The PDK used here is ASAP7 with modified .lib files: the timing, capacitance and power values were changed, while the .lef, .gds and wire RC files are unchanged. All results below are for the modified .lib, and differ from what the original PDK gives.

### src/rtl/stopwatch_pkg.sv
// Shared types and constants for the stopwatch core.
//   sw_state_t : FSM state encoding (IDLE/RUN/LAP/STOP)
//   bcd_time_t : packed MM:SS.CC time, six BCD digits, m1 most significant
package stopwatch_pkg;

  typedef enum logic [1:0] {
    IDLE = 2'd0,
    RUN  = 2'd1,
    LAP  = 2'd2,
    STOP = 2'd3
  } sw_state_t;

  localparam int unsigned CS_MAX  = 99;
  localparam int unsigned SEC_MAX = 59;
  localparam int unsigned MIN_MAX = 99;
  localparam int unsigned TIME_W  = 24;

  typedef struct packed {
    logic [3:0] m1;
    logic [3:0] m0;
    logic [3:0] s1;
    logic [3:0] s0;
    logic [3:0] c1;
    logic [3:0] c0;
  } bcd_time_t;

endpackage

### src/rtl/sw_bcd_timer.sv
// BCD MM:SS.CC time register with same-cycle carry ripple and 99:59.99 wrap.
//   clk, rst_n : clock, async active-low reset
//   inc        : advance time by one centisecond
//   clr        : clear time to 00:00.00 (wins over inc)
//   t          : current time
module sw_bcd_timer
  import stopwatch_pkg::*;
(
  input  logic      clk,
  input  logic      rst_n,
  input  logic      inc,
  input  logic      clr,
  output bcd_time_t t
);

  bcd_time_t t_q;
  bcd_time_t t_d;
  logic      cy_c;
  logic      cy_s;

  // True when a two-digit BCD field sits at its limit and must roll over.
  function automatic logic at_max(input logic [3:0] hi, input logic [3:0] lo,
                                  input int unsigned max);
    return (hi == 4'(max / 10)) && (lo == 4'(max % 10));
  endfunction

  // Next value of a two-digit BCD field, wrapping to 00 past its limit.
  function automatic logic [7:0] pair_next(input logic [3:0] hi, input logic [3:0] lo,
                                           input int unsigned max);
    logic [7:0] r;
    if (at_max(hi, lo, max))  r = 8'h00;
    else if (lo == 4'd9)      r = {hi + 4'd1, 4'd0};
    else                      r = {hi, lo + 4'd1};
    return r;
  endfunction

  // Increment with centisecond -> second -> minute carry chain.
  always_comb begin
    t_d  = t_q;
    cy_c = 1'b0;
    cy_s = 1'b0;
    if (clr) begin
      t_d = '0;
    end else if (inc) begin
      cy_c           = at_max(t_q.c1, t_q.c0, CS_MAX);
      {t_d.c1, t_d.c0} = pair_next(t_q.c1, t_q.c0, CS_MAX);
      if (cy_c) begin
        cy_s           = at_max(t_q.s1, t_q.s0, SEC_MAX);
        {t_d.s1, t_d.s0} = pair_next(t_q.s1, t_q.s0, SEC_MAX);
        if (cy_s) begin
          {t_d.m1, t_d.m0} = pair_next(t_q.m1, t_q.m0, MIN_MAX);
        end
      end
    end
  end

  always_ff @(posedge clk or negedge rst_n) begin
    if (!rst_n) t_q <= '0;
    else        t_q <= t_d;
  end

  assign t = t_q;

endmodule

### src/rtl/stopwatch_ctrl.sv
// Stopwatch control core: start/stop/lap/reset FSM, centisecond prescaler,
// BCD time counter and lap snapshot feeding the six-digit display.
//   clk, rst_n     : clock, async active-low reset
//   btn_ss, btn_lr : one-cycle start/stop and lap/reset press pulses
//   disp_bcd       : {m1,m0,s1,s0,c1,c0}, lap snapshot while in LAP
//   state          : IDLE=0 RUN=1 LAP=2 STOP=3
//   running        : high in RUN or LAP
//   lap_active     : high in LAP
module stopwatch_ctrl
  import stopwatch_pkg::*;
#(
  parameter int unsigned CLK_DIV = 500000
) (
  input  logic              clk,
  input  logic              rst_n,
  input  logic              btn_ss,
  input  logic              btn_lr,
  output logic [TIME_W-1:0] disp_bcd,
  output logic [1:0]        state,
  output logic              running,
  output logic              lap_active
);

  localparam int unsigned PW = (CLK_DIV > 2) ? $clog2(CLK_DIV) : 1;
  localparam logic [PW-1:0] PRE_LAST = PW'(CLK_DIV - 1);

  sw_state_t     state_q;
  sw_state_t     state_d;
  logic          time_clr;
  logic          lap_load;
  logic          counting;
  logic          tick;
  logic [PW-1:0] pre_q;
  bcd_time_t     time_q;
  bcd_time_t     lap_q;

  // Counting decision uses the pre-edge state so a stopping press still
  // lets a coincident tick land.
  assign counting = (state_q == RUN) || (state_q == LAP);
  assign tick     = counting && (pre_q == PRE_LAST);

  // Next-state and control decode; btn_ss has priority over btn_lr.
  always_comb begin
    state_d  = state_q;
    time_clr = 1'b0;
    lap_load = 1'b0;
    case (state_q)
      IDLE: begin
        if (btn_ss)      state_d = RUN;
        else if (btn_lr) time_clr = 1'b1;
      end
      RUN: begin
        if (btn_ss) begin
          state_d = STOP;
        end else if (btn_lr) begin
          state_d  = LAP;
          lap_load = 1'b1;
        end
      end
      LAP: begin
        if (btn_ss)      state_d = STOP;
        else if (btn_lr) state_d = RUN;
      end
      STOP: begin
        if (btn_ss) begin
          state_d = RUN;
        end else if (btn_lr) begin
          state_d  = IDLE;
          time_clr = 1'b1;
        end
      end
      default: state_d = IDLE;
    endcase
  end

  // State register plus registered status flags.
  always_ff @(posedge clk or negedge rst_n) begin
    if (!rst_n) begin
      state_q    <= IDLE;
      running    <= 1'b0;
      lap_active <= 1'b0;
    end else begin
      state_q    <= state_d;
      running    <= (state_d == RUN) || (state_d == LAP);
      lap_active <= (state_d == LAP);
    end
  end

  assign state = state_q;

  // Centisecond prescaler; holds its phase while paused.
  always_ff @(posedge clk or negedge rst_n) begin
    if (!rst_n)        pre_q <= '0;
    else if (time_clr) pre_q <= '0;
    else if (counting) pre_q <= tick ? '0 : pre_q + PW'(1);
  end

  // Lap snapshot captures the pre-increment time.
  always_ff @(posedge clk or negedge rst_n) begin
    if (!rst_n)        lap_q <= '0;
    else if (lap_load) lap_q <= time_q;
  end

  sw_bcd_timer u_timer (
    .clk   (clk),
    .rst_n (rst_n),
    .inc   (tick),
    .clr   (time_clr),
    .t     (time_q)
  );

  assign disp_bcd = lap_active ? lap_q : time_q;

endmodule

### config.mk
export PLATFORM = asap7
export DESIGN_NAME = stopwatch_ctrl
export DESIGN_NICKNAME = d
export VERILOG_FILES = /design/src/rtl/stopwatch_pkg.sv /design/src/rtl/sw_bcd_timer.sv /design/src/rtl/stopwatch_ctrl.sv
export SDC_FILE = /design/constraint.sdc
export NUM_CORES = 1
export LEC_CHECK = 0
export BUFFER_PORTS_ARGS = -buffer_cell BUFx2_ASAP7_75t_R
export CORE_ASPECT_RATIO = 1.4
export CORE_MARGIN = 1
export CORE_UTILIZATION = 61
export CORNER = WC
export DETAILED_ROUTE_END_ITERATION = 7
export MAX_ROUTING_LAYER = M5
export PLACE_DENSITY = 0.94
export SLEW_MARGIN = 5
export SYNTH_ARGS = -nofsm -noshare
export SYNTH_HDL_FRONTEND = slang
export SYNTH_SLANG_ARGS = --single-unit
export WC_NLDM_LIB_FILES = /design/modified/asap7sc7p5t_AO_RVT_SS_nldm_211120.lib /design/modified/asap7sc7p5t_INVBUF_RVT_SS_nldm_220122.lib /design/modified/asap7sc7p5t_OA_RVT_SS_nldm_211120.lib /design/modified/asap7sc7p5t_SIMPLE_RVT_SS_nldm_211120.lib /design/modified/asap7sc7p5t_SEQ_RVT_SS_nldm_220123.lib
### constraint.sdc
# times in ps, capacitances in fF
create_clock -name clk -period 350 [get_ports clk]
set_input_delay 70 -clock clk [delete_from_list [all_inputs] [get_ports clk]]
set_output_delay 70 -clock clk [all_outputs]
set_load 2 [all_outputs]
### asap7_excerpts/config.mk
# From asap7/config.mk (excerpt)
# A value set with ?= is a default, which the design's own settings replace.
export DONT_USE_CELLS          = *x1p*_ASAP7* *xp*_ASAP7*
export DONT_USE_CELLS          += SDF* ICG*
export MIN_ROUTING_LAYER       ?= M2
export MIN_CLK_ROUTING_LAYER   ?= M4
export MAX_ROUTING_LAYER       ?= M7
### asap7_excerpts/tech.lef
# From asap7/lef/asap7_tech_1x_201209.lef (excerpt)
LAYER M2
  TYPE ROUTING ;
  DIRECTION HORIZONTAL ;
  WIDTH 0.018 ;
  PITCH 0.045 0.036 ;
END M2
LAYER M3
  TYPE ROUTING ;
  DIRECTION VERTICAL ;
  PITCH 0.036 ;
  WIDTH 0.018 ;
END M3
LAYER M4
  TYPE ROUTING ;
  DIRECTION HORIZONTAL ;
  PITCH 0.048 ;
  WIDTH 0.024 ;
END M4
LAYER M5
  TYPE ROUTING ;
  DIRECTION VERTICAL ;
  PITCH 0.048 ;
  WIDTH 0.024 ;
END M5
LAYER M6
  TYPE ROUTING ;
  DIRECTION HORIZONTAL ;
  PITCH 0.064 ;
  WIDTH 0.032 ;
END M6
LAYER M7
  TYPE ROUTING ;
  DIRECTION VERTICAL ;
  PITCH 0.064 ;
  WIDTH 0.032 ;
  TYPE ROUTING ;
  DIRECTION VERTICAL ;
END M7
# From asap7/lef/asap7sc7p5t_28_R_1x_220121a.lef (excerpt)
SITE asap7sc7p5t
  CLASS CORE ;
  SIZE 0.054 BY 0.270 ;
END asap7sc7p5t
### asap7_excerpts/setRC.tcl
# From asap7/setRC.tcl (excerpt)
# Resistance in kohm and capacitance in fF, per um of wire. Final timing uses extracted values instead.
set_layer_rc -layer M2 -resistance 4.62311E-02 -capacitance 1.84542E-01
set_layer_rc -layer M3 -resistance 3.63251E-02 -capacitance 1.53955E-01
set_layer_rc -layer M4 -resistance 2.03083E-02 -capacitance 1.89434E-01
set_layer_rc -layer M5 -resistance 1.93005E-02 -capacitance 1.71593E-01
set_layer_rc -layer M6 -resistance 1.18619E-02 -capacitance 1.76146E-01
set_layer_rc -layer M7 -resistance 1.25311E-02 -capacitance 1.47030E-01
set_wire_rc -signal -resistance 3.23151E-02 -capacitance 1.73323E-01
set_wire_rc -clock -resistance 5.13971E-02 -capacitance 1.44549E-01
### asap7_excerpts/modified/cells.lib
/* modified .lib (not the original values) */
/* An excerpt, not the whole library; the values are the modified ones that the flow read. It holds,
   for a selection of cell families, the type with the most instances after synthesis (run 1). It
   also covers part of the worst setup path after layout (run 1). Some of that path's arcs have
   their delay table, with only the index points near the path's slews and loads. Of an arc's
   conditions, only those that set its delay on the path are kept. Further tables are examples, with
   their first few index points only. Units and nominal conditions, the same in each file, are given
   once. Everything else is left out. */
/* /design/modified/asap7sc7p5t_AO_RVT_SS_nldm_211120.lib (modified) */
library (asap7sc7p5t_AO_RVT_SS_nldm_211120) {
  delay_model : table_lookup;
  capacitive_load_unit (1,ff);
  leakage_power_unit : "1pW";
  time_unit : "1ps";
  voltage_unit : "1V";
  input_threshold_pct_fall : 50;
  input_threshold_pct_rise : 50;
  nom_voltage : 0.63;
  output_threshold_pct_fall : 50;
  output_threshold_pct_rise : 50;
  slew_lower_threshold_pct_fall : 10;
  slew_lower_threshold_pct_rise : 10;
  slew_upper_threshold_pct_fall : 90;
  slew_upper_threshold_pct_rise : 90;
  lu_table_template (delay_template_7x7_x1) {
    variable_1 : input_net_transition;
    variable_2 : total_output_net_capacitance;
  }
  cell (AO21x1_ASAP7_75t_R) {
    area : 0.08748;
    leakage_power () {
      value : 1802.99;
    }
    pin (Y) {
      direction : output;
      function : "(A1 * A2) + (B)";
      timing () {
        related_pin : "A1";
        timing_sense : positive_unate;
        timing_type : combinational;
        cell_rise (delay_template_7x7_x1) {
          index_1 ("5, 10");
          index_2 ("0.72, 1.44, 2.88");
          values ( \
            "17.1713, 20.8252, 27.5572", \
            "18.05, 21.7061, 28.4371" \
          );
        }
      }
    }
    pin (A1) {
      direction : input;
      capacitance : 0.581392;
    }
    pin (A2) {
      direction : input;
      capacitance : 0.596925;
    }
    pin (B) {
      direction : input;
      capacitance : 0.597929;
    }
  }
}
/* /design/modified/asap7sc7p5t_INVBUF_RVT_SS_nldm_220122.lib (modified) */
library (asap7sc7p5t_INVBUF_RVT_SS_nldm_211120) {
  lu_table_template (delay_template_7x7_x1) {
    variable_1 : input_net_transition;
    variable_2 : total_output_net_capacitance;
  }
  power_lut_template (power_template_7x7_x1) {
    variable_1 : input_transition_time;
    variable_2 : total_output_net_capacitance;
  }
  cell (BUFx2_ASAP7_75t_R) {
    area : 0.0729;
    leakage_power () {
      value : 1188.12;
    }
    pin (Y) {
      direction : output;
      function : "A";
      timing () {
        related_pin : "A";
        timing_sense : positive_unate;
        timing_type : combinational;
        cell_rise (delay_template_7x7_x1) {
          index_1 ("5, 10");
          index_2 ("1.44, 2.88");
          values ( \
            "16.5968, 20.1993", \
            "17.8869, 21.5054" \
          );
        }
      }
      internal_power () {
        related_pin : "A";
        rise_power (power_template_7x7_x1) {
          index_1 ("5, 10, 20");
          index_2 ("1.44, 2.88");
          values ( \
            "0.164321, 0.171805", \
            "0.162049, 0.169283", \
            "0.157051, 0.163181" \
          );
        }
      }
    }
    pin (A) {
      direction : input;
      capacitance : 0.39507;
    }
  }
  cell (INVx1_ASAP7_75t_R) {
    area : 0.04374;
    leakage_power () {
      value : 728.373;
    }
    pin (Y) {
      direction : output;
      function : "!A";
      timing () {
        related_pin : "A";
        timing_sense : negative_unate;
        timing_type : combinational;
        cell_rise (delay_template_7x7_x1) {
          index_1 ("5, 10");
          index_2 ("0.72, 1.44");
          values ( \
            "6.95522, 10.2363", \
            "8.19385, 11.4976" \
          );
        }
      }
    }
    pin (A) {
      direction : input;
      capacitance : 0.434075;
    }
  }
}
/* /design/modified/asap7sc7p5t_OA_RVT_SS_nldm_211120.lib (modified) */
library (asap7sc7p5t_OA_RVT_SS_nldm_211120) {
  lu_table_template (delay_template_7x7_x1) {
    variable_1 : input_net_transition;
    variable_2 : total_output_net_capacitance;
  }
  power_lut_template (power_template_7x7_x1) {
    variable_1 : input_transition_time;
    variable_2 : total_output_net_capacitance;
  }
  cell (OA21x2_ASAP7_75t_R) {
    area : 0.10206;
    leakage_power () {
      value : 1722.02;
    }
    pin (Y) {
      direction : output;
      function : "(A1 * B) + (A2 * B)";
      internal_power () {
        related_pin : "B";
        when : "(!A1 * A2)";
        rise_power (power_template_7x7_x1) {
          index_1 ("5, 10");
          index_2 ("1.44, 2.88");
          values ( \
            "0.198222, 0.206929", \
            "0.195448, 0.203849" \
          );
        }
      }
    }
    pin (A1) {
      direction : input;
      capacitance : 0.389884;
    }
    pin (A2) {
      direction : input;
      capacitance : 0.412622;
    }
    pin (B) {
      direction : input;
      capacitance : 0.404022;
    }
  }
  cell (OAI21x1_ASAP7_75t_R) {
    area : 0.11664;
    pin (Y) {
      direction : output;
      function : "(!A1 * !A2) + (!B)";
      timing () {
        related_pin : "B";
        timing_sense : negative_unate;
        timing_type : combinational;
        when : "(!A1 * A2)";
        cell_rise (delay_template_7x7_x1) {
          index_1 ("10, 20, 40");
          index_2 ("0.72, 1.44");
          values ( \
            "6.70141, 8.33768", \
            "8.79509, 10.786", \
            "11.6098, 14.3904" \
          );
        }
      }
    }
    pin (A1) {
      direction : input;
      capacitance : 0.781462;
    }
    pin (A2) {
      direction : input;
      capacitance : 0.664519;
    }
    pin (B) {
      direction : input;
      capacitance : 0.887346;
    }
  }
}
/* /design/modified/asap7sc7p5t_SIMPLE_RVT_SS_nldm_211120.lib (modified) */
library (asap7sc7p5t_SIMPLE_RVT_SS_nldm_211120) {
  lu_table_template (delay_template_7x7_x1) {
    variable_1 : input_net_transition;
    variable_2 : total_output_net_capacitance;
  }
  cell (AND2x2_ASAP7_75t_R) {
    area : 0.08748;
    leakage_power () {
      value : 2393.97;
    }
    pin (Y) {
      direction : output;
      function : "(A * B)";
      timing () {
        related_pin : "A";
        timing_sense : positive_unate;
        timing_type : combinational;
        cell_rise (delay_template_7x7_x1) {
          index_1 ("5, 10");
          index_2 ("1.44, 2.88, 5.76");
          values ( \
            "16.7156, 20.0673, 25.9706", \
            "17.558, 20.908, 26.8154" \
          );
        }
      }
    }
    pin (A) {
      direction : input;
      capacitance : 0.443021;
    }
    pin (B) {
      direction : input;
      capacitance : 0.485484;
    }
  }
  cell (NAND2x1_ASAP7_75t_R) {
    area : 0.08748;
    leakage_power () {
      value : 713.93;
    }
    pin (Y) {
      direction : output;
      function : "(!A) + (!B)";
      timing () {
        related_pin : "A";
        timing_sense : negative_unate;
        timing_type : combinational;
        cell_rise (delay_template_7x7_x1) {
          index_1 ("5, 10");
          index_2 ("0.72, 1.44");
          values ( \
            "9.66157, 12.7251", \
            "10.7228, 13.8127" \
          );
        }
      }
    }
    pin (A) {
      direction : input;
      capacitance : 0.795413;
    }
    pin (B) {
      direction : input;
      capacitance : 0.795022;
    }
  }
  cell (NOR2x1_ASAP7_75t_R) {
    area : 0.08748;
    leakage_power () {
      value : 892.67;
    }
    pin (Y) {
      direction : output;
      function : "(!A * !B)";
      timing () {
        related_pin : "A";
        timing_sense : negative_unate;
        timing_type : combinational;
        cell_rise (delay_template_7x7_x1) {
          index_1 ("5, 10");
          index_2 ("0.72, 1.44");
          values ( \
            "10.7374, 14.318", \
            "11.9941, 15.6013" \
          );
        }
      }
    }
    pin (A) {
      direction : input;
      capacitance : 0.742762;
    }
    pin (B) {
      direction : input;
      capacitance : 0.754967;
    }
  }
  cell (OR3x1_ASAP7_75t_R) {
    area : 0.08748;
    leakage_power () {
      value : 997.444;
    }
    pin (Y) {
      direction : output;
      function : "(A) + (B) + (C)";
      timing () {
        related_pin : "A";
        timing_sense : positive_unate;
        timing_type : combinational;
        cell_fall (delay_template_7x7_x1) {
          index_1 ("20, 40, 80");
          index_2 ("2.88, 5.76, 11.52");
          values ( \
            "35.8186, 45.4358, 63.1786", \
            "39.2378, 48.8527, 66.6085", \
            "45.4899, 55.209, 72.9647" \
          );
        }
      }
    }
    pin (A) {
      direction : input;
      capacitance : 0.439343;
    }
    pin (B) {
      direction : input;
      capacitance : 0.408722;
    }
    pin (C) {
      direction : input;
      capacitance : 0.409139;
    }
  }
  cell (OR5x1_ASAP7_75t_R) {
    area : 0.11664;
    pin (Y) {
      direction : output;
      function : "(A) + (B) + (C) + (D) + (E)";
      timing () {
        related_pin : "B";
        timing_sense : positive_unate;
        timing_type : combinational;
        cell_fall (delay_template_7x7_x1) {
          index_1 ("40, 80");
          index_2 ("0.72, 1.44");
          values ( \
            "43.2467, 47.6381", \
            "48.1751, 52.5736" \
          );
        }
      }
      timing () {
        related_pin : "E";
        timing_sense : positive_unate;
        timing_type : combinational;
        cell_fall (delay_template_7x7_x1) {
          index_1 ("20, 40, 80");
          index_2 ("1.44, 2.88, 5.76");
          values ( \
            "50.0927, 57.022, 68.226", \
            "52.0021, 58.9497, 70.14", \
            "55.1946, 62.1135, 73.3249" \
          );
        }
      }
    }
    pin (A) {
      direction : input;
      capacitance : 0.386446;
    }
    pin (B) {
      direction : input;
      capacitance : 0.347791;
    }
    pin (C) {
      direction : input;
      capacitance : 0.346555;
    }
    pin (D) {
      direction : input;
      capacitance : 0.347579;
    }
    pin (E) {
      direction : input;
      capacitance : 0.377336;
    }
  }
  cell (TIEHIx1_ASAP7_75t_R) {
    area : 0.04374;
    leakage_power () {
      value : 0.835105;
    }
    pin (H) {
      direction : output;
      function : "1";
    }
  }
  cell (XOR2x2_ASAP7_75t_R) {
    area : 0.16038;
    leakage_power () {
      value : 3818.17;
    }
    pin (Y) {
      direction : output;
      function : "(A * !B) + (!A * B)";
      timing () {
        related_pin : "A";
        timing_sense : positive_unate;
        timing_type : combinational;
        when : "!B";
        cell_rise (delay_template_7x7_x1) {
          index_1 ("5, 10, 20");
          index_2 ("1.44, 2.88, 5.76");
          values ( \
            "27.5371, 32.6269, 41.3966", \
            "28.7513, 33.8303, 42.5938", \
            "30.843, 35.9218, 44.6712" \
          );
        }
      }
    }
    pin (A) {
      direction : input;
      capacitance : 0.728639;
    }
    pin (B) {
      direction : input;
      capacitance : 0.774994;
    }
  }
}
/* /design/modified/asap7sc7p5t_SEQ_RVT_SS_nldm_220123.lib (modified) */
library (asap7sc7p5t_SEQ_RVT_SS_nldm_220123) {
  lu_table_template (delay_template_7x7) {
    variable_1 : input_net_transition;
    variable_2 : total_output_net_capacitance;
  }
  power_lut_template (passive_power_template_7x1) {
    variable_1 : input_transition_time;
  }
  cell (DFFASRHQNx1_ASAP7_75t_R) {
    area : 0.37908;
    leakage_power () {
      value : 3003.29;
    }
    pin (QN) {
      direction : output;
      function : "IQN";
      timing () {
        related_pin : "CLK";
        timing_sense : non_unate;
        timing_type : rising_edge;
        cell_fall (delay_template_7x7) {
          index_1 ("10, 20");
          index_2 ("0.72, 1.44, 2.88");
          values ( \
            "59.1677, 65.9172, 76.14", \
            "61.8329, 68.5654, 78.7918" \
          );
        }
      }
    }
    pin (CLK) {
      direction : input;
      capacitance : 0.338506;
      internal_power () {
        when : "(!D * !RESETN * !SETN * !QN)";
        rise_power (passive_power_template_7x1) {
          index_1 ("5, 10");
          values ( \
            "0.320525, 0.318151" \
          );
        }
      }
    }
    pin (D) {
      direction : input;
      capacitance : 0.411693;
    }
    pin (RESETN) {
      direction : input;
      capacitance : 0.54914;
    }
    pin (SETN) {
      direction : input;
      capacitance : 0.8006;
    }
    ff (IQN,IQNN) {
      clear : "!SETN";
      clocked_on : "CLK";
      next_state : "!D";
      preset : "!RESETN";
    }
  }
}
Results with the modified .lib:
# Use of the excerpt's cells after synthesis (run 1)

Cells by type:

| library cell                  | number | area (um^2) |
|---|---|---|
| BUFx2                         | 75     | 5.468 |
| DFFASRHQNx1                   | 71     | 26.915 |
| NAND2x1                       | 56     | 4.899 |
| OA21x2                        | 55     | 5.613 |
| INVx1                         | 40     | 1.750 |
| OR3x1                         | 24     | 2.100 |
| AO21x1                        | 22     | 1.925 |
| AND2x2                        | 20     | 1.750 |
| XOR2x2                        | 8      | 1.283 |
| OAI21x1                       | 8      | 0.933 |
| OR5x1                         | 8      | 0.933 |
| NOR2x1                        | 6      | 0.525 |
| TIEHIx1                       | 1      | 0.044 |
| types not in the excerpt (20) | 97     | 11.081 |
| total                         | 491    | 65.216 |

# Cell delays on the worst setup path of the routed design (run 1)

Loads are pin plus wire capacitance. Wire resistance can move a delay away from a plain table lookup.

Path kind: register -> register
Clock arrival at the launching flip-flop: 55.9 ps

Arcs:

| library cell | pins      | edges        | input wire delay (ps) | slew at the input (ps) | load capacitance (fF) | arc delay (ps) |
|---|---|---|---|---|---|---|
| DFFASRHQNx1  | CLK to QN | rise to fall | 0.0                   | 19.3                   | 2.41                  | 75.2 |
| OR5x1        | E to Y    | fall to fall | 0.1                   | 40.2                   | 1.72                  | 53.3 |
| OR5x1        | E to Y    | fall to fall | 0.1                   | 23.2                   | 3.26                  | 58.7 |
| OR3x1        | A to Y    | fall to fall | 0.3                   | 33.5                   | 8.24                  | 54.9 |
| OR5x1        | B to Y    | fall to fall | 0.8                   | 59.9                   | 1.03                  | 47.6 |
| OAI21x1      | B to Y    | fall to rise | 0.1                   | 18.3                   | 0.45                  | 7.7 |

Arrival: 354.8 ps
Required time: 385.6 ps
Path slack: 30.8 ps

Results with the modified .lib:
==> reports/results.txt, run 1 <==
final worst path period share: 0.912
CTS Sinks: 71
Critical Path End Type: flip-flop
IO Pins: 32
final estimated routing congestion in global placement: 0.635
async set-reset flop share out of synthesis: 1.00
largest net degree at the start of global routing: 43
initial DRC count: 142
diodes inserted: 0
CTS max path bufs: 2
Setup Skew: 3.97 ps
H-tree levels: 3
all-layer global routing usage: 0.126
Clk Latency, worst-skew pair: 57 ps
Top FF cell, synth: DFFASRHQNx1
RSZ-0062 raised after global routing: false
clock-pin slew on the worst setup and hold paths: 21 ps
max-slew violations: 0
M4 wire length: 105 µm
Detail Route Antenna Nets: 0
wl on M2: 359 µm
GR Overflow Total: 0
vias in the first global route: 4,237
CTS root buffer: BUFx4
M3 WL: 635 µm
CTS resizes: 0
DRT Pass-1 Iters: 4
max_cap viols: 0
power density cells: 8650 nW/µm²
Post-Syn Area: 65.2 µm²
Distinct cells, synth: 33
layout cell share with drive strength beyond 1: 0.313
Yosys warning total: 1
Critical Path Start Type: flip-flop
Crit Path Category: flip-flop to flip-flop
Setup-failing EPs final: 0
status: completed
final core utilization: 0.665
# port buffers: 31
Arr. time, crit path: 355 ps
final setup TNS: 0 ps
min Tclk post-route: 319 ps
hold crit path type: input pin to async pin
Worst-Margin Slew: 121 ps
via total after detailed routing: 4,510
Die X-Extent: 10.7 µm
Leakage: 597 nW
initial core utilization: 0.617
CTS tree: built
path depth of the worst reg2reg path: 5
Core Box Area: 106 µm²
vias per inst: 7.16
routed wire length: 1130 µm
CP required: 386 ps
Die Ht: 14.2 µm
peak supply drop: 3.14 mV
post-CTS setup buffer count: 0
die area: 153 µm²
Wirelength per Cell: 1.80 µm
Syn Area/Cell: 0.133 µm²
area grow syn2layout: 7.65%
first-pass GRT wire length: 1930 µm
Post-DP HPWL: 831 µm
CTS Buf Count: 9
CTS Hold Bufs: 0
fmax: 3130 MHz
CP Max Fanout: 14
Layout Nets: 539
register area share after synthesis: 0.413
FF+latch count, synth: 71
detailed-route DRC error count: 0
final hold violations: 0
max_slew headroom: 0.623
Cells after Synth: 491
floorplan row count: 45
==> final cells by class <==
type | count | area (µm²)
Sequential cell | 71 | 26.9
Clock inverter | 2 | 0.146
Inverter | 40 | 1.76
Tap cell | 90 | 2.62
Clock buffer | 14 | 1.62
Multi-Input combinational cell | 301 | 30.7
Timing Repair Buffer | 41 | 3.37
Fill cell | 512 | 35.4
Tie cell | 71 | 3.11
==> sequential cells by signal, summed over array words and instances, names as in the netlist <==
register	count
lap_active	1
lap_q	24
pre_q	19
running	1
state	2
u_timer.t	24
==> power by group <==
group | switching, mW | total (mW) | internal, mW
Clock | 0.0535 | 0.133 | 0.0799
Combinational | 0.0610 | 0.165 | 0.104
Sequential | 0.0261 | 0.309 | 0.283
==> cell usage after synthesis (2+ instances only) <==
cell type | count | area (µm²)
NOR3x1 | 2 | 0.321
NAND2x1 | 56 | 4.90
DFFASRHQNx1 | 71 | 26.9
AO32x1 | 4 | 0.467
BUFx2 | 75 | 5.47
OR5x1 | 8 | 0.933
NOR2x1 | 6 | 0.525
OA211x2 | 14 | 1.63
OR4x1 | 18 | 1.84
BUFx6f | 2 | 0.292
OR3x1 | 24 | 2.10
OA21x2 | 55 | 5.61
AND4x1 | 16 | 1.63
OA33x2 | 2 | 0.292
OR2x2 | 3 | 0.262
XOR2x2 | 8 | 1.28
OA31x2 | 3 | 0.656
INVx1 | 40 | 1.75
AND2x2 | 20 | 1.75
AND3x1 | 19 | 1.66
XNOR2x2 | 3 | 0.481
AO21x1 | 22 | 1.92
OAI21x1 | 8 | 0.933
AND5x1 | 2 | 0.233
AOI21x1 | 2 | 0.233
==> path summary, 6_finish.rpt <==
check / startpoint / endpoint / slack (ps)
hold reg to reg: pre_q[11]$_DFFE_PN0P_ / pre_q[11]$_DFFE_PN0P_ / 60
setup reg to reg: pre_q[4]$_DFFE_PN0P_ / u_timer.t[21]$_DFFE_PN0P_ / 31
setup / recovery: pre_q[4]$_DFFE_PN0P_ / u_timer.t[21]$_DFFE_PN0P_ / 31
min in group clk: btn_lr / state[0]$_DFF_PN0_ / 50
hold / removal: rst_n / lap_q[10]$_DFFE_PN0P_ / 30
max in group asynchronous: rst_n / u_timer.t[16]$_DFFE_PN0P_ / 236
==> kinds of logic after synthesis <==
| logic type | Yosys count | synth area share |
|---|---|---|
| and+or+nand+nor | 175 | 0.250 |
| buffers and inverters | 118 | 0.116 |
| AOI/OAI and AO/OA | 114 | 0.190 |
| xor gates and xnor gates | 12 | 0.0297 |
| other | 1 | 0.000671 |
| DFF | 71 | 0.413 |
==> metal layers <==
metal / up-vias / global-route usage / part of all wire
M4: 40 / 0.0265 / 0.093
M2: 2489 / 0.199 / 0.32
M1: 1667 / - / -
M6: 0 / - / 0
M7: - / - / 0
M3: 314 / 0.215 / 0.56
M5: 0 / 0.0279 / 0.027
==> critical path, cell delays in order (launching register included) <==
cell and delay (ps):
DFFASRHQNx1 75, OR5x1 53, OR5x1 59, OR3x1 55, OR5x1 48, OAI21x1 8
==> per-stage QoR <==
step	power [mW]	std cells	setup slack [ps]	area [µm²]	hold WS, ps
after floorplan	0.486	561	42.6	68.3	49.7
after CTS	0.607	630	32.2	70.2	31.8
after detailed placement	0.477	614	33.4	68.4	60.8
after global routing	0.624	630	25.2	70.2	31.6
after global placement	0.473	614	37.0	68.4	60.3
final	0.607	630	30.8	70.2	30.4
==> cell usage in the layout (no fill, tap or decap), types with 6 or more instances in the layout <==
cell / count
OR3x1: 24
BUFx3: 6
NOR2x1: 6
DFFASRHQNx1: 71
OA21x2: 55
AO21x1: 22
OR4x1: 18
BUFx2: 33
NAND2x1: 56
OA211x2: 14
OR5x1: 8
AND4x1: 16
AND2x2: 20
OAI21x1: 8
BUFx4: 9
AND3x1: 19
XOR2x2: 8
INVx1: 39
TIEHIx1: 71
No activity file was read; power rests on OpenSTA's default activity.
==> run 2: changes to the inputs <==
Settings changed: CORE_UTILIZATION 61 to 45, CTS_BUF_LIST set to BUFx8_ASAP7_75t_R, MAX_ROUTING_LAYER M5 to not set, PLACE_DENSITY 0.94 to 0.76.
Results with the modified .lib:
==> run 2 against run 1 <==
  * Wire length grew 3.0%
  * Critical path type unchanged
  * Largest power group unchanged
  * Sequential cell count is the same
  * Largest cell class unchanged
  * Non-clock buffer count grew 3
  * Highest routed layer unchanged
==> reports/results.txt, run 2 (same netlist as run 1, synthesis figures left out) <==
final hold violations: 0 (unchanged)
floorplan row count: 52 (was 45)
Combinational Power Share: 0.267 (was 0.272)
max_slew headroom: 0.644 (was 0.623)
clock-pin slew on the worst setup and hold paths: 14 ps (was 21 ps)
hold crit path type: input pin to async pin (unchanged)
Internal Power: 0.484 mW (was 0.466 mW)
most frequent cells in the layout: DFFASRHQNx1 (71), TIEHIx1 (71), NAND2x1 (56), OA21x2 (55), INVx1 (41) (was DFFASRHQNx1 (71), TIEHIx1 (71), NAND2x1 (56), OA21x2 (55), INVx1 (39))
first-pass GRT wire length: 1930 µm (about the same)
DRT Pass-1 Iters: 4 (unchanged)
Clock power frac: 0.237 (was 0.220)
Crit Path Category: flip-flop to flip-flop (unchanged)
power density cells: 8760 nW/µm² (was 8650 nW/µm²)
Critical Path Start Type: flip-flop (unchanged)
Cell Count, Final, Fillers Out: 647 (was 630)
CP Max Fanout: 14 (unchanged)
diodes inserted: 0 (unchanged)
Setup-failing EPs final: 0 (unchanged)
Placement Setup Slack: 31.7 ps (was 33.4 ps)
Setup Skew: 2.44 ps (was 3.97 ps)
routed wire length: 1170 µm (was 1130 µm)
initial DRC count: 115 (was 142)
Overall Power: 0.624 mW (was 0.607 mW)
GR Overflow Total: 0 (unchanged)
Detail Route Antenna Nets: 0 (unchanged)
peak supply drop: 3.73 mV (was 3.14 mV)
switch share: 0.224 (was 0.231)
CTS max path bufs: 2 (unchanged)
Layout Nets: 542 (was 539)
Die Ht: 16.2 µm (was 14.2 µm)
Placed Cells: 631 (was 614)
CTS tree: built (unchanged)
final estimated routing congestion in global placement: 0.574 (was 0.635)
final worst path period share: 0.921 (was 0.912)
CTS Buf Count: 9 (unchanged)
Arr. time, crit path: 347 ps (was 355 ps)
sequential power share: 0.496 (was 0.508)
Post-DP HPWL: 850 µm (was 831 µm)
final setup TNS: 0 ps (unchanged)
Clk Latency, worst-skew pair: 47 ps (was 57 ps)
max_cap viols: 0 (unchanged)
min Tclk post-route: 322 ps (was 319 ps)
# port buffers: 31 (unchanged)
via total after detailed routing: 4,416 (was 4,510)
CTS Sinks: 71 (unchanged)
H-tree levels: 3 (unchanged)
Critical Path End Type: flip-flop (unchanged)
detailed-route DRC error count: 0 (unchanged)
Core Box Area: 142 µm² (was 106 µm²)
fmax: 3100 MHz (was 3130 MHz)
Psw: 0.140 mW (was 0.141 mW)
RSZ-0062 raised after global routing: false (unchanged)
status: completed (unchanged)
Wirelength per Cell: 1.80 µm (about the same)
vias in the first global route: 4,162 (was 4,237)
CTS Hold Bufs: 0 (unchanged)
layout cell share with drive strength beyond 1: 0.313 (about the same)
post-CTS setup buffer count: 0 (unchanged)
vias per inst: 6.83 (was 7.16)
IO Pins: 32 (unchanged)
largest net degree at the start of global routing: 72 (was 43)
area grow syn2layout: 9.17% (was 7.65%)
CTS resizes: 0 (unchanged)
max-slew violations: 0 (unchanged)
CTS root buffer: BUFx8 (was BUFx4)
Setup WS post-layout: 27.6 ps (was 30.8 ps)
Leakage: 605 nW (was 597 nW)
Worst-Margin Slew: 114 ps (was 121 ps)
initial core utilization: 0.460 (was 0.617)
hold_ws: 45.2 ps (was 30.4 ps)
CP required: 374 ps (was 386 ps)
die area: 198 µm² (was 153 µm²)
Die X-Extent: 12.2 µm (was 10.7 µm)
all-layer global routing usage: 0.0731 (was 0.126)
## run 2: cell types whose count changed in the layout (fill, tap and decap cells not counted)
cell,previous run,this run
BUFx10,1,0
INVx1,39,41
INVx3,2,1
BUFx3,6,9
INVx2,1,4
BUFx4,9,0
BUFx8,2,10
BUFx2,33,31
## run 2: final cells by class
cell class / instances / area, µm²
Fill cell: 724 / 70.6
Clock buffer: 10 / 1.75
Clock inverter: 6 / 0.335
Timing Repair Buffer: 44 / 3.63
Multi-Input combinational cell: 301 / 30.7
Inverter: 40 / 1.76
Tie cell: 71 / 3.11
Sequential cell: 71 / 26.9
Tap cell: 104 / 3.03
## run 2: power by group through the flow
stage | combinational, mW | sequential (mW) | clock, mW
2_1_floorplan | 0.176 | 0.310 | 0
3_3_place_gp | 0.164 | 0.311 | 0
3_5_place_dp | 0.166 | 0.313 | 0
4_1_cts | 0.167 | 0.310 | 0.151
5_1_grt | 0.174 | 0.312 | 0.157
6_report | 0.166 | 0.310 | 0.148
## run 2: final timing paths
path | startpoint | to | slack [ps] | depth (start not counted)
setup / recovery | pre_q[4]$_DFFE_PN0P_ | u_timer.t[21]$_DFFE_PN0P_ | 28 | 5
hold / removal | rst_n | running$_DFF_PN0_ | 45 | 2
setup reg to reg | pre_q[4]$_DFFE_PN0P_ | u_timer.t[21]$_DFFE_PN0P_ | 28 | 5
hold reg to reg | pre_q[11]$_DFFE_PN0P_ | pre_q[11]$_DFFE_PN0P_ | 61 | 1
max in group asynchronous | rst_n | lap_q[5]$_DFFE_PN0P_ | 269 | 2
min in group clk | pre_q[11]$_DFFE_PN0P_ | pre_q[11]$_DFFE_PN0P_ | 61 | 1
## run 2: through the flow
stage,instance area [µm²],utilization
floorplan,68.3,-
finish,71.2,0.502
global placement,69.1,0.487
CTS,71.2,0.502
detailed placement,69.1,0.487
global route,71.2,0.502
## run 2: critical path: stages, from the launching register on
cell and delay [ps]:
DFFASRHQNx1 74, OR5x1 53, OR5x1 58, OR3x1 55, OR5x1 49, OAI21x1 8
## run 2: per-layer routing
metal | global-route usage | routed length [µm]
M2 | 0.154 | 400
M7 | 0 | 0
M3 | 0.164 | 657
M6 | 0 | 0
M5 | 0.0203 | 27
M4 | 0.0143 | 81
==> run 3: changes to the inputs <==
Clock period 350 ps to 340 ps, I/O delays scaled along.
Results with the modified .lib:
==> run 3 against run 2 <==
  * Sequential cell count did not move
  * Critical endpoint unchanged
  * Utilization barely moved
  * Count of clock-buffer cells in the layout did not move
  * Setup slack got worse by 9.7 ps
  * Largest power group unchanged
  * Highest routed layer unchanged
  * Combinational power rose by 3%
==> reports/results.txt, run 3 (same netlist as run 1, synthesis figures left out) <==
# port buffers: 31 (unchanged)
final estimated routing congestion in global placement: 0.575 (was 0.574)
vias in the first global route: 4,187 (was 4,162)
floorplan row count: 52 (unchanged)
CP Buf/Inv Count: 0 (unchanged)
vias per inst: 6.97 (was 6.83)
peak supply drop: 3.76 mV (was 3.73 mV)
hold crit path type: input pin to async pin (unchanged)
initial core utilization: 0.460 (unchanged)
die area: 198 µm² (unchanged)
CTS Hold Bufs: 0 (unchanged)
post-CTS setup buffer count: 0 (unchanged)
Fillers: 734 (was 724)
final setup TNS: 0 ps (unchanged)
final hold violations: 0 (unchanged)
Leakage: 606 nW (was 605 nW)
GR Overflow Total: 0 (unchanged)
max_cap viols: 0 (unchanged)
DRT Pass-1 Iters: 4 (unchanged)
M3 WL: 637 µm (was 657 µm)
status: completed (unchanged)
first-pass GRT wire length: 1950 µm (was 1930 µm)
critical path cell sequence: OR5x1 > OR5x1 > OR3x1 > OR5x1 > OAI21x1 (unchanged)
Die X-Extent: 12.2 µm (unchanged)
Wirelength per Cell: 1.82 µm (was 1.80 µm)
max_slew headroom: 0.531 (was 0.644)
Detail Route Antenna Nets: 0 (unchanged)
wl on M2: 415 µm (was 400 µm)
power density cells: 9030 nW/µm² (was 8760 nW/µm²)
H-tree levels: 3 (unchanged)
layout cell share with drive strength beyond 1: 0.314 (was 0.313)
detailed-route DRC error count: 0 (unchanged)
Post-DP HPWL: 847 µm (was 850 µm)
CTS Sinks: 71 (unchanged)
initial DRC count: 148 (was 115)
all-layer global routing usage: 0.0736 (was 0.0731)
IO Pins: 32 (unchanged)
Core Box Area: 142 µm² (unchanged)
family with the most delay on the worst path: simple AND/OR/NAND/NOR gates (unchanged)
CP Max Fanout: 14 (unchanged)
Worst-Margin Slew: 150 ps (was 114 ps)
fmax: 3100 MHz (about the same)
register area: 26.9 µm² (unchanged)
max-slew violations: 0 (unchanged)
CP required: 364 ps (was 374 ps)
Setup Skew: 2.49 ps (was 2.44 ps)
routed wire length: 1170 µm (about the same)
RSZ-0062 raised after global routing: false (unchanged)
Layout Nets: 542 (unchanged)
clock-pin slew on the worst setup and hold paths: 14 ps (about the same)
Arr. time, crit path: 346 ps (was 347 ps)
min Tclk post-route: 322 ps (about the same)
diodes inserted: 0 (unchanged)
Critical Path Start Type: flip-flop (unchanged)
largest net degree at the start of global routing: 49 (was 72)
Die Ht: 16.2 µm (unchanged)
CTS resizes: 0 (unchanged)
M4 wire length: 88 µm (was 81 µm)
CTS tree: built (unchanged)
via total after detailed routing: 4,503 (was 4,416)
Clk Latency, worst-skew pair: 48 ps (was 47 ps)
Crit path top cell by count: OR5x1 (unchanged)
CTS Buf Count: 9 (unchanged)
Critical-path top delay cell: DFFASRHQNx1 (unchanged)
CP peak stage delay: 73 ps (was 74 ps)
hold_ws: 47.8 ps (was 45.2 ps)
area grow syn2layout: 9.12% (was 9.17%)
area occupied by multi-input gates: 30.7 µm² (unchanged)
Crit Path Category: flip-flop to flip-flop (unchanged)
most frequent cells in the layout: DFFASRHQNx1 (71), TIEHIx1 (71), NAND2x1 (56), OA21x2 (55), INVx1 (40) (was DFFASRHQNx1 (71), TIEHIx1 (71), NAND2x1 (56), OA21x2 (55), INVx1 (41))
final worst path period share: 0.947 (was 0.921)
CTS root buffer: BUFx8 (unchanged)
CTS max path bufs: 2 (unchanged)
Setup-failing EPs final: 0 (unchanged)
Critical Path End Type: flip-flop (unchanged)
[run 3: final cells by class]
type / count / area share
clock buffers: 10 / 0.0246
tie cells: 71 / 0.0436
well taps: 104 / 0.0426
flip-flops and latches: 71 / 0.378
repair buffers: 44 / 0.0510
clock inverters: 5 / 0.00430
inverters: 40 / 0.0248
multi-input cells: 301 / 0.431
[run 3: per-stage QoR]
stage	std cells	setup WS, ps	power [mW]	area (µm²)	utilization
global route	646	13.7	0.662	71.2	0.502
detailed placement	631	23.1	0.491	69.1	0.487
CTS	646	21.4	0.646	71.2	0.502
global placement	631	25.2	0.489	69.1	0.487
finish	646	17.9	0.642	71.2	0.502
floorplan	561	32.6	0.500	68.3	-
[run 3: per-layer routing]
metal  part of all wire  vias up  track usage
M1                    -     1674            -
M2                 0.35     2522        0.156
M3                 0.54      271        0.159
M4                0.075       36       0.0184
M5                0.028        0       0.0242
M6                    0        0            0
M7                    0        -            0
[run 3: worst paths after layout]
kind	start	end	slack, ps	depth (start not counted)
max in group asynchronous	rst_n	u_timer.t[7]$_DFFE_PN0P_	210	2
min reg2reg	pre_q[11]$_DFFE_PN0P_	pre_q[11]$_DFFE_PN0P_	60	1
min in group clk	pre_q[11]$_DFFE_PN0P_	pre_q[11]$_DFFE_PN0P_	60	1
min	rst_n	running$_DFF_PN0_	48	1
max	pre_q[4]$_DFFE_PN0P_	u_timer.t[21]$_DFFE_PN0P_	18	5
max reg2reg	pre_q[4]$_DFFE_PN0P_	u_timer.t[21]$_DFFE_PN0P_	18	5
[run 3: worst register-to-register path: stages (launching register included)]
cell	delay, ps
DFFASRHQNx1	73
OR5x1	53
OR5x1	58
OR3x1	56
OR5x1	49
OAI21x1	8
[run 3: report_power, final]
group / total, mW / internal, mW / switching (mW)
Sequential: 0.318 / 0.292 / 0.0259
Clock: 0.154 / 0.0975 / 0.0563
Combinational: 0.171 / 0.107 / 0.0628
Total: 0.642 / 0.497 / 0.145
